`config.mk`:
```
export PLATFORM = ihp-sg13g2
export DESIGN_NAME = rumble_sequencer
export DESIGN_NICKNAME = d
export VERILOG_FILES = /design/src/rtl/rumble_pkg.sv /design/src/rtl/rumble_tick.sv /design/src/rtl/rumble_sequencer.sv
export SDC_FILE = /design/constraint.sdc
export NUM_CORES = 1
export LEC_CHECK = 0
export ABC_AREA = 1
export BUFFER_PORTS_ARGS = -buffer_cell sg13g2_buf_2
export CORE_MARGIN = 20
export CORE_UTILIZATION = 55
export DETAILED_ROUTE_END_ITERATION = 12
export HOLD_SLACK_MARGIN = 0.15
export PLACE_DENSITY = 0.87
export SLEW_MARGIN = 20
export SYNTH_ARGS = -nofsm -noshare
export SYNTH_HDL_FRONTEND = slang
export SYNTH_SLANG_ARGS = --single-unit
```
`constraint.sdc`:
```
create_clock -name clk_74a -period 3.41 [get_ports clk_74a]
set_clock_uncertainty 0.15 [all_clocks]
set_input_delay 0.8525 -clock clk_74a [delete_from_list [all_inputs] [get_ports clk_74a]]
set_output_delay 0.8525 -clock clk_74a [all_outputs]
set_load 0.01 [all_outputs]
```
`src/rtl/rumble_pkg.sv`:
```
// Shared types and helpers for the rumble sequencer: state encoding, counter
// widths, PWM duty threshold and saturating millisecond increment.
package rumble_pkg;

  localparam int MS_W        = 12;
  localparam int EVT_W       = 16;
  localparam int ONMS_W      = 24;
  localparam int SYNC_STAGES = 2;

  typedef enum logic [1:0] {
    IDLE     = 2'd0,
    ON       = 2'd1,
    TEST     = 2'd2,
    COOLDOWN = 2'd3
  } rumble_state_t;

  // Number of the 16 PWM phases that drive the motor; strength 3 yields 16,
  // which exceeds every phase value and therefore means always on.
  function automatic logic [4:0] duty_threshold(input logic [1:0] strength);
    logic [2:0] steps;
    steps = {1'b0, strength} + 3'd1;
    return {steps, 2'b00};
  endfunction

  function automatic logic [MS_W-1:0] ms_sat_inc(input logic [MS_W-1:0] v);
    return (&v) ? v : v + 1'b1;
  endfunction

endpackage

```
`src/rtl/rumble_tick.sv`:
```
// Free-running divider: pulse is high for one clk_74a cycle every N cycles,
// first pulse N-1 cycles after reset release.
module rumble_tick #(
  parameter int N = 4
) (
  input  logic clk_74a,
  input  logic reset_n,
  output logic pulse
);

  localparam int              CNT_W = (N > 1) ? $clog2(N) : 1;
  localparam logic [CNT_W-1:0] LAST = CNT_W'(N - 1);

  logic [CNT_W-1:0] cnt_reg;

  assign pulse = (cnt_reg == LAST);

  always_ff @(posedge clk_74a or negedge reset_n) begin
    if (!reset_n) begin
      cnt_reg <= '0;
    end else if (pulse) begin
      cnt_reg <= '0;
    end else begin
      cnt_reg <= cnt_reg + 1'b1;
    end
  end

endmodule

```
`src/rtl/rumble_sequencer.sv`:
```
// Rumble arbitration and timing: core rumble vs. settings test burst, minimum
// and maximum on-time with cooldown, PWM duty. Statistics need RUMBLE_STATS_EN.
module rumble_sequencer
  import rumble_pkg::*;
#(
  parameter int PRESCALE    = 74250,
  parameter int PWM_DIV     = 290,
  parameter int MIN_ON_MS   = 20,
  parameter int MAX_ON_MS   = 2000,
  parameter int COOLDOWN_MS = 500,
  parameter int TEST_MS     = 250
) (
  input  logic              clk_74a,
  input  logic              reset_n,
  input  logic              enable,
  input  logic [1:0]        strength,
  input  logic              core_rumble,
  input  logic              test_req,
  output logic              active,
  output logic              busy,
  output logic [EVT_W-1:0]  stat_events,
  output logic [ONMS_W-1:0] stat_on_ms
);

  localparam logic [MS_W-1:0] MIN_ON_LIM   = MS_W'(MIN_ON_MS);
  localparam logic [MS_W-1:0] MAX_ON_LIM   = MS_W'(MAX_ON_MS);
  localparam logic [MS_W-1:0] COOLDOWN_LIM = MS_W'(COOLDOWN_MS);
  localparam logic [MS_W-1:0] TEST_LIM     = MS_W'(TEST_MS);

  rumble_state_t          state_reg, state_next;
  logic [MS_W-1:0]        ms_cnt_reg, ms_cnt_next;
  logic [SYNC_STAGES-1:0] sync_reg;
  logic [3:0]             phase_reg;
  logic                   active_reg, active_next;
  logic                   tick, pwm_step, cr, pwm_on, driving;

  rumble_tick #(.N(PRESCALE)) u_ms_tick (
    .clk_74a (clk_74a),
    .reset_n (reset_n),
    .pulse   (tick)
  );

  rumble_tick #(.N(PWM_DIV)) u_pwm_tick (
    .clk_74a (clk_74a),
    .reset_n (reset_n),
    .pulse   (pwm_step)
  );

  // core_rumble comes from another clock domain
  always_ff @(posedge clk_74a or negedge reset_n) begin
    if (!reset_n) begin
      sync_reg <= '0;
    end else begin
      sync_reg <= {sync_reg[SYNC_STAGES-2:0], core_rumble};
    end
  end

  assign cr = sync_reg[SYNC_STAGES-1];

  always_ff @(posedge clk_74a or negedge reset_n) begin
    if (!reset_n) begin
      phase_reg <= '0;
    end else if (pwm_step) begin
      phase_reg <= phase_reg + 4'd1;
    end
  end

  assign pwm_on  = ({1'b0, phase_reg} < duty_threshold(strength));
  assign driving = (state_reg == ON) || (state_reg == TEST);

  always_comb begin
    state_next  = state_reg;
    ms_cnt_next = ms_cnt_reg;
    if (!enable) begin
      state_next = IDLE;
    end else begin
      case (state_reg)
        IDLE: begin
          if (cr) begin
            state_next  = ON;
            ms_cnt_next = '0;
          end else if (test_req) begin
            state_next  = TEST;
            ms_cnt_next = '0;
          end
        end
        ON: begin
          if (ms_cnt_reg >= MAX_ON_LIM) begin
            state_next  = COOLDOWN;
            ms_cnt_next = '0;
          end else if (!cr && (ms_cnt_reg >= MIN_ON_LIM)) begin
            state_next = IDLE;
          end else if (tick) begin
            ms_cnt_next = ms_sat_inc(ms_cnt_reg);
          end
        end
        TEST: begin
          if (ms_cnt_reg >= TEST_LIM) begin
            state_next = IDLE;
          end else if (tick) begin
            ms_cnt_next = ms_sat_inc(ms_cnt_reg);
          end
        end
        COOLDOWN: begin
          if (ms_cnt_reg >= COOLDOWN_LIM) begin
            state_next = IDLE;
          end else if (tick) begin
            ms_cnt_next = ms_sat_inc(ms_cnt_reg);
          end
        end
        default: state_next = IDLE;
      endcase
    end
  end

  // Gating with enable lets active drop on the same edge the state leaves ON.
  assign active_next = enable && driving && pwm_on;

  always_ff @(posedge clk_74a or negedge reset_n) begin
    if (!reset_n) begin
      state_reg  <= IDLE;
      ms_cnt_reg <= '0;
      active_reg <= 1'b0;
    end else begin
      state_reg  <= state_next;
      ms_cnt_reg <= ms_cnt_next;
      active_reg <= active_next;
    end
  end

  assign active = active_reg;
  assign busy   = (state_reg != IDLE);

`ifdef RUMBLE_STATS_EN
  logic [EVT_W-1:0]  events_reg;
  logic [ONMS_W-1:0] on_ms_reg;
  logic              start_evt, on_tick;

  assign start_evt = (state_reg == IDLE) && ((state_next == ON) || (state_next == TEST));
  assign on_tick   = tick && driving;

  always_ff @(posedge clk_74a or negedge reset_n) begin
    if (!reset_n) begin
      events_reg <= '0;
      on_ms_reg  <= '0;
    end else begin
      if (start_evt && !(&events_reg)) begin
        events_reg <= events_reg + 1'b1;
      end
      if (on_tick && !(&on_ms_reg)) begin
        on_ms_reg <= on_ms_reg + 1'b1;
      end
    end
  end

  assign stat_events = events_reg;
  assign stat_on_ms  = on_ms_reg;
`else
  assign stat_events = '0;
  assign stat_on_ms  = '0;
`endif

endmodule

```
==> results of run 1 <==
[critical path: stages (launching register included)]
cell	delay [ps]
dfrbpq_1	210
nand2_2	80
nor3_2	130
nand4_1	250
nor3_2	180
nand4_1	250
nor3_2	220
nand3_1	180
nand2b_2	50
nor2b_2	100
[power by group]
| part | switching [mW] | total [mW] | internal [mW] |
|---|---|---|---|
| clock network | 0.115 | 0.213 | 0.0979 |
| logic | 0.0479 | 0.0669 | 0.0191 |
| registers | 0.00492 | 0.750 | 0.745 |
[layout by cell type (no fill, tap or decap), drive strengths merged]
cell	netlist	routed
nand3	14	14
a21oi	18	18
nand4	7	7
nand2b	3	3
dfrbpq	47	47
a21o	3	3
and3	4	4
o21ai	24	24
nand3b	2	2
dlygate4sd3	0	5
buf	41	25
xnor2	14	14
inv	46	47
nor2b	7	7
xor2	3	3
and2	4	4
nor3	16	16
nand2	27	27
a22oi	4	4
nor4	2	2
tielo	1	40
nor2	28	28
[metal layers]
layer | GRT usage | vias up | wire, um | share of wire
Metal1 | - | 1035 | - | -
Metal2 | 0.1657 | 844 | 4394 | 0.59
Metal5 | 0 | - | 0 | 0
Metal3 | 0.08882 | 37 | 2907 | 0.39
Metal4 | 0 | 0 | 160 | 0.021
[through the flow]
step	hold slack, ps	cell area (um^2)	utilization
6_report	149.0	4910	0.6225
2_1_floorplan	33.58	4859	-
5_1_grt	167.0	4910	0.6225
4_1_cts	153.5	4910	0.6225
3_5_place_dp	35.76	4692	0.5949
3_3_place_gp	34.93	4692	0.5949
[path summary, 6_finish.rpt]
check,endpoint,slack [ps],cells past startpoint,startpoint
min in group asynchronous,sync_reg[1],700,1,reset_n
setup / recovery,u_ms_tick.cnt_reg[16],1480,9,u_ms_tick.cnt_reg[0]
hold reg to reg,phase_reg[1],150,1,phase_reg[1]
setup reg to reg,u_ms_tick.cnt_reg[16],1480,9,u_ms_tick.cnt_reg[0]
hold / removal,phase_reg[1],150,1,phase_reg[1]
max in group asynchronous,u_ms_tick.cnt_reg[13],1700,4,reset_n
[logic make-up (layout without fill, tap and decap cells)]
logic type | after synthesis | count (layout) | synth area share
DFF | 47 | 47 | 0.5032
other | 1 | 40 | 0.001586
and+or+nand+nor | 114 | 114 | 0.2201
xor gates and xnor gates | 17 | 17 | 0.05393
AOI/OAI and AO/OA | 49 | 49 | 0.1011
buffers and inverters | 87 | 77 | 0.1201
[timing repair]
action,in CTS,in global routing
endpoints found under the hold margin,5,0
hold buffers,5,0
gates resized for setup,0,0
[area by class of cell]
class                   instances  area (um^2)
fillers                       419         2977
flip-flops and latches         47         2302
multi-input cells             180         1716
tie cells                      40        290.3
inverters                      46        252.2
repair buffers                 21        212.3
clock buffers                   9        130.6
clock inverters                 1        5.443
==> reports/metrics.csv, run 1 <==
stage,metric,value,unit
timing,fin_ws,1481,ps
logic_synthesis,synth_most_common_cell,dfrbpq_1,
layout,finalNetCount,352,
global_route,antenna_found_initial,0,
cts,cts_setup_buffers,0,
timing,drv_fanout,0,
placed_design,place_hpwl,5.865,mm
power,vdd_drop_max,3891,uV
die,dieHeight,131.2,um
global_route,grt_usage,0.06116,
critical_path,crit_type,flop to flop,
global_route,grt_max_degree,9,
cts,cts_tree,built,
logic_synthesis,yosysTopAreaCell,dfrbpq_1,
min_path,hp-class,flop to flop,
critical_path,end_kind,flop,
logic_synthesis,yosysWarnings,1,
timing,hold_viol_final,0,
route,drt-total-wl,7.462,mm
critical_path,critPathLaunchType,flop,
logic_synthesis,netlist_top_cells_count,"dfrbpq_1 (47), inv_1 (45), buf_1 (41)",
timing,drv_slew,0,
die,core.rowCount,23,
logic_synthesis,syn_area,0.004576,mm^2
route,vias_per_cell,5.570,
layout,drive_above_1_share,0.06977,
die,well_tap_count,0,
power,p_leak,205.1,nW
route,num_vias,1916,
die,io_pins,49,
timing,max_freq,518.4,MHz
timing,period_share,0.5657,
route,route.detailed.drc,0,
power,cellPowerDensity,209.7,mW/mm^2
cts,htreeDepth,3,
logic_synthesis,ys_ff_latch,47,
timing,rsz0062_at_grt,no,
global_route,grt_pass1_vias,1942,
logic_synthesis,synth_cell_types,26,
cts,clock-sinks,47,
global_route,grt_overflow_total,0,
cts,clk_pin_slew_worst_paths,50,ps
die,core_area,0.007887,mm^2
global_route,grt_pass1_wl,11.82,mm
placed_design,io_buffers,8,
layout,antenna_cells,0,
logic_synthesis,ys.flop_type,dfrbpq_1,
critical_path,cp_max_fo,5,
logic_synthesis,avgSynthCellArea,14.53,um^2
critical_path,crit_required,3370,ps
logic_synthesis,synth_top_area_frac,0.5032,
timing,setup_violations,0,
layout,areaGrowthSynthToFinish,7.296,%
cts,root_buffer,buf_4,
layout,largest_reg_flops,17,
die,initial_core_util,0.5802,
placed_design,dp_slack,1362,ps
timing,worst_pin_slew,320.1,ps
layout,final_cells,344,
logic_synthesis,yosysSeqAreaShare,0.5032,
critical_path,cp.arrival,1890,ps
cts,cts_buffers,9,
cts,clk_latency,230,ps
timing,finalSetupTns,0,ps
outcome,outcome,completed,
route,drtPass1Iterations,4,
route,routedWlPerCell,21.69,um
power,total_power,1.030,mW
placed_design,place_inst,329,
logic_synthesis,synthTopCellsByArea,"dfrbpq_1 (50%), buf_1 (6.5%), inv_1 (5.4%)",
route,initialDrtViolationCount,107,
logic_synthesis,synthCells,315,
route,ant_nets,0,
die,die_area,0.01722,mm^2
timing,min_period,1929,ps
die,die_w,131.2,um
job,cap_violations,0,
cts,clockBufferDepth,2,
timing,relSlewSlack,0.8723,
placed_design,gp_congestion,0.5268,
Power figures use the tool's default switching activity.
==> inputs of run 2 (changes only) <==
- ABC_AREA: 1 -> 0
- CORE_UTILIZATION: 55 -> 51
- PLACE_DENSITY: 0.87 -> 0.85
- clock period: 3.41 -> 1.55 ns (I/O delays scaled with it)
==> run 2 against run 1 <==
Count of clock-buffer cells in the layout unchanged; setup slack worse by 1400 ps; maximum frequency up 31%; die area up 6.7%; non-clock buffer count up 27; worst hold slack worse by 3.2 ps; sequential share of layout area down 1.6 points; critical path depth down 2; register-to-register slack worse by 1400 ps; global-route usage down 0.35 points; via count up 5.2%.
==> reports/metrics.csv, run 2 <==
stage,metric,value,unit,change
outcome,outcome,completed,,
power,cellPowerDensity,446.4,mW/mm^2,+110%
timing,worst_pin_slew,279.7,ps,-40.36 ps
global_route,grt_pass1_vias,1920,,-1.1%
timing,drv_slew,0,,unchanged
logic_synthesis,synth_top_area_frac,0.4949,,-0.008243
layout,final_common_cell,dfrbpq_1,,
power,vdd_drop_max,2834,uV,-27%
critical_path,crit_type,flop to flop,,
die,initial_core_util,0.5396,,-0.04061
layout,final_cell_mix,"dfrbpq_1 (44), tielo (40), buf_1 (31)",,
logic_synthesis,ys.flop_type,dfrbpq_1,,
route,num_vias,2016,,+5.2%
logic_synthesis,netlist_top_cells_count,"dfrbpq_1 (47), buf_1 (40), o21ai_1 (21), xnor2_1 (21)",,
route,drtPass1Iterations,4,,unchanged
logic_synthesis,ys_ff_latch,47,,unchanged
route,drt-total-wl,7.654,mm,+2.6%
cts,clk_latency,230,ps,about the same
logic_synthesis,yosysSeqAreaShare,0.4949,,-0.008243
timing,finalSetupTns,0,ps,unchanged
timing,relSlewSlack,0.8884,,+0.01609
power,total_power,2.276,mW,+120%
timing,hold_ws,145.9,ps,-3.181 ps
power,p_leak,241.1,nW,+18%
layout,drive_above_1_share,0.09384,,+0.02407
logic_synthesis,synthTopCellsByArea,"dfrbpq_1 (49%), xnor2_1 (6.6%), buf_1 (6.2%)",,
layout,num-fill-cells,459,,+9.5%
die,core.rowCount,24,,+4.3%
critical_path,end_kind,flop,,
placed_design,placed_area,0.004837,mm^2,+3.1%
die,core_area,0.008622,mm^2,+9.3%
route,ant_nets,0,,unchanged
route,top_layer_used,Metal5,,
timing,max_freq,678.1,MHz,+31%
layout,antenna_cells,0,,unchanged
job,cap_violations,0,,unchanged
route,vias_per_cell,5.912,,+6.1%
layout,multi_input_area,0.001898,mm^2,+11%
cts,root_buffer,buf_4,,
layout,final_util,0.5913,,-0.03117
layout,largest_reg_flops,17,,unchanged
power,seqPwrFrac,0.718,,-0.010
global_route,grt_usage,0.05762,,-0.003543
cts,cts_buffers,9,,unchanged
cts,htreeDepth,3,,unchanged
power,power_frac_comb,0.073,,+0.008
min_path,hold_depth,1,,unchanged
critical_path,rr_worst_depth,7,,-2
timing,setup_violations,0,,unchanged
global_route,grt_overflow_total,0,,unchanged
power,clockPowerShare,0.209,,+0.002
route,initialDrtViolationCount,102,,-4.7%
timing,period_share,0.9514,,+0.3857
logic_synthesis,avgSynthCellArea,16.04,um^2,+10%
layout,finalNetCount,349,,-0.85%
timing,min_period,1475,ps,-454.4 ps
logic_synthesis,syn_area,0.004652,mm^2,+1.7%
route,route.detailed.drc,0,,unchanged
die,die_w,135.5,um,+3.3%
route,metal2Wirelength,4.217,mm,-4.0%
cts,clockBufferDepth,2,,unchanged
route,metal4_length,286,um,+79%
power,p_int,1.899,mW,+120%
min_path,hp-class,flop to flop,,
power,sw_frac_of_total,0.1655,,+0.002315
power,p_sw,0.3767,mW,+120%
logic_synthesis,yosysTopAreaCell,dfrbpq_1,,
critical_path,cp_max_fo,6,,+1
timing,hold_viol_final,0,,unchanged
cts,clock-sinks,47,,unchanged
layout,seqCellArea,0.002308,mm^2,+0.24%
layout,fin_area,0.005098,mm^2,+3.8%
global_route,grt_max_degree,9,,unchanged
critical_path,crit_required,1500,ps,-1870 ps
die,io_pins,49,,unchanged
logic_synthesis,synth_cell_types,34,,+31%
timing,drv_fanout,0,,unchanged
die,well_tap_count,0,,unchanged
route,wl_metal3,3.148,mm,+8.3%
placed_design,gp_congestion,0.5385,,+2.2%
placed_design,place_hpwl,5.746,mm,-2.0%
critical_path,critPathLaunchType,flop,,
cts,clk_pin_slew_worst_paths,50,ps,about the same
critical_path,cp.arrival,1420,ps,-470 ps
cts,cts_tree,built,,
logic_synthesis,synth_most_common_cell,dfrbpq_1,,
die,die_area,0.01836,mm^2,+6.7%
logic_synthesis,synthCells,290,,-7.9%
global_route,grt_pass1_wl,11.65,mm,-1.5%
layout,areaGrowthSynthToFinish,9.594,%,
placed_design,io_buffers,8,,unchanged
global_route,antenna_found_initial,0,,unchanged
logic_synthesis,yosysWarnings,1,,unchanged
route,routedWlPerCell,22.45,um,+3.5%
die,dieHeight,135.5,um,+3.3%
[run 2: through the flow]
step / cells / setup slack (ps)
5_1_grt: 341 / -6.217
6_report: 341 / 75.35
3_3_place_gp: 319 / -15.82
3_5_place_dp: 319 / -51.74
4_1_cts: 332 / 3.214
2_1_floorplan: 329 / 142.5
[run 2: routing by layer]
metal   global-route usage  vias to the layer above
Metal2              0.1541                      891
Metal3             0.08394                       73
Metal5                   0                        -
Metal4            0.001302                        2
Metal1                   -                     1050
[run 2: power by group through the flow]
stage	Combinational [mW]	Clock (mW)	Sequential, mW
4_1_cts	0.146	0.484	1.63
3_5_place_dp	0.141	0	1.65
5_1_grt	0.184	0.528	1.63
6_report	0.167	0.476	1.63
3_3_place_gp	0.139	0	1.65
2_1_floorplan	0.121	0	1.65
[run 2: final timing paths]
check | from | to | slack [ps]
max | ms_cnt_reg[6] | ms_cnt_reg[2] | 80
min | u_pwm_tick.cnt_reg[4] | u_pwm_tick.cnt_reg[4] | 150
max reg2reg | ms_cnt_reg[6] | ms_cnt_reg[2] | 80
min reg2reg | u_pwm_tick.cnt_reg[4] | u_pwm_tick.cnt_reg[4] | 150
max in group asynchronous | reset_n | ms_cnt_reg[2] | 700
min in group asynchronous | reset_n | u_ms_tick.cnt_reg[3] | 220
[run 2: final cells by class]
cell class,count,area share
multi-input cells,185,0.3722
flip-flops and latches,47,0.4527
inverters,11,0.01174
clock inverters,1,0.001068
repair buffers,48,0.07972
tie cells,40,0.05694
clock buffers,9,0.02562
[run 2: cell families after synthesis]
kind of cell | synth area share
buffers and inverters | 0.09556
XOR/XNOR | 0.08425
other | 0.001560
multiplexers | 0.003900
AO/OA/AOI/OAI | 0.07953
flip-flops | 0.4949
AND/OR/NAND/NOR | 0.2403
[run 2: repair_timing]
item / 4_1_cts / 5_1_grt
resized for setup: 1 / 3
hold buffers: 3 / 0
setup endpoints to repair: 2 / 10
hold endpoints to repair: 3 / 0
pin swaps: 1 / 5
setup buffers: 0 / 9
[run 2: worst max-delay path: stages, from the launching register on]
cell and delay (ps):
dfrbpq_1 250, nand2_1 100, or3_1 220, and3_1 110, o21ai_1 140, buf_2 140, nand4_1 130, a22oi_1 100
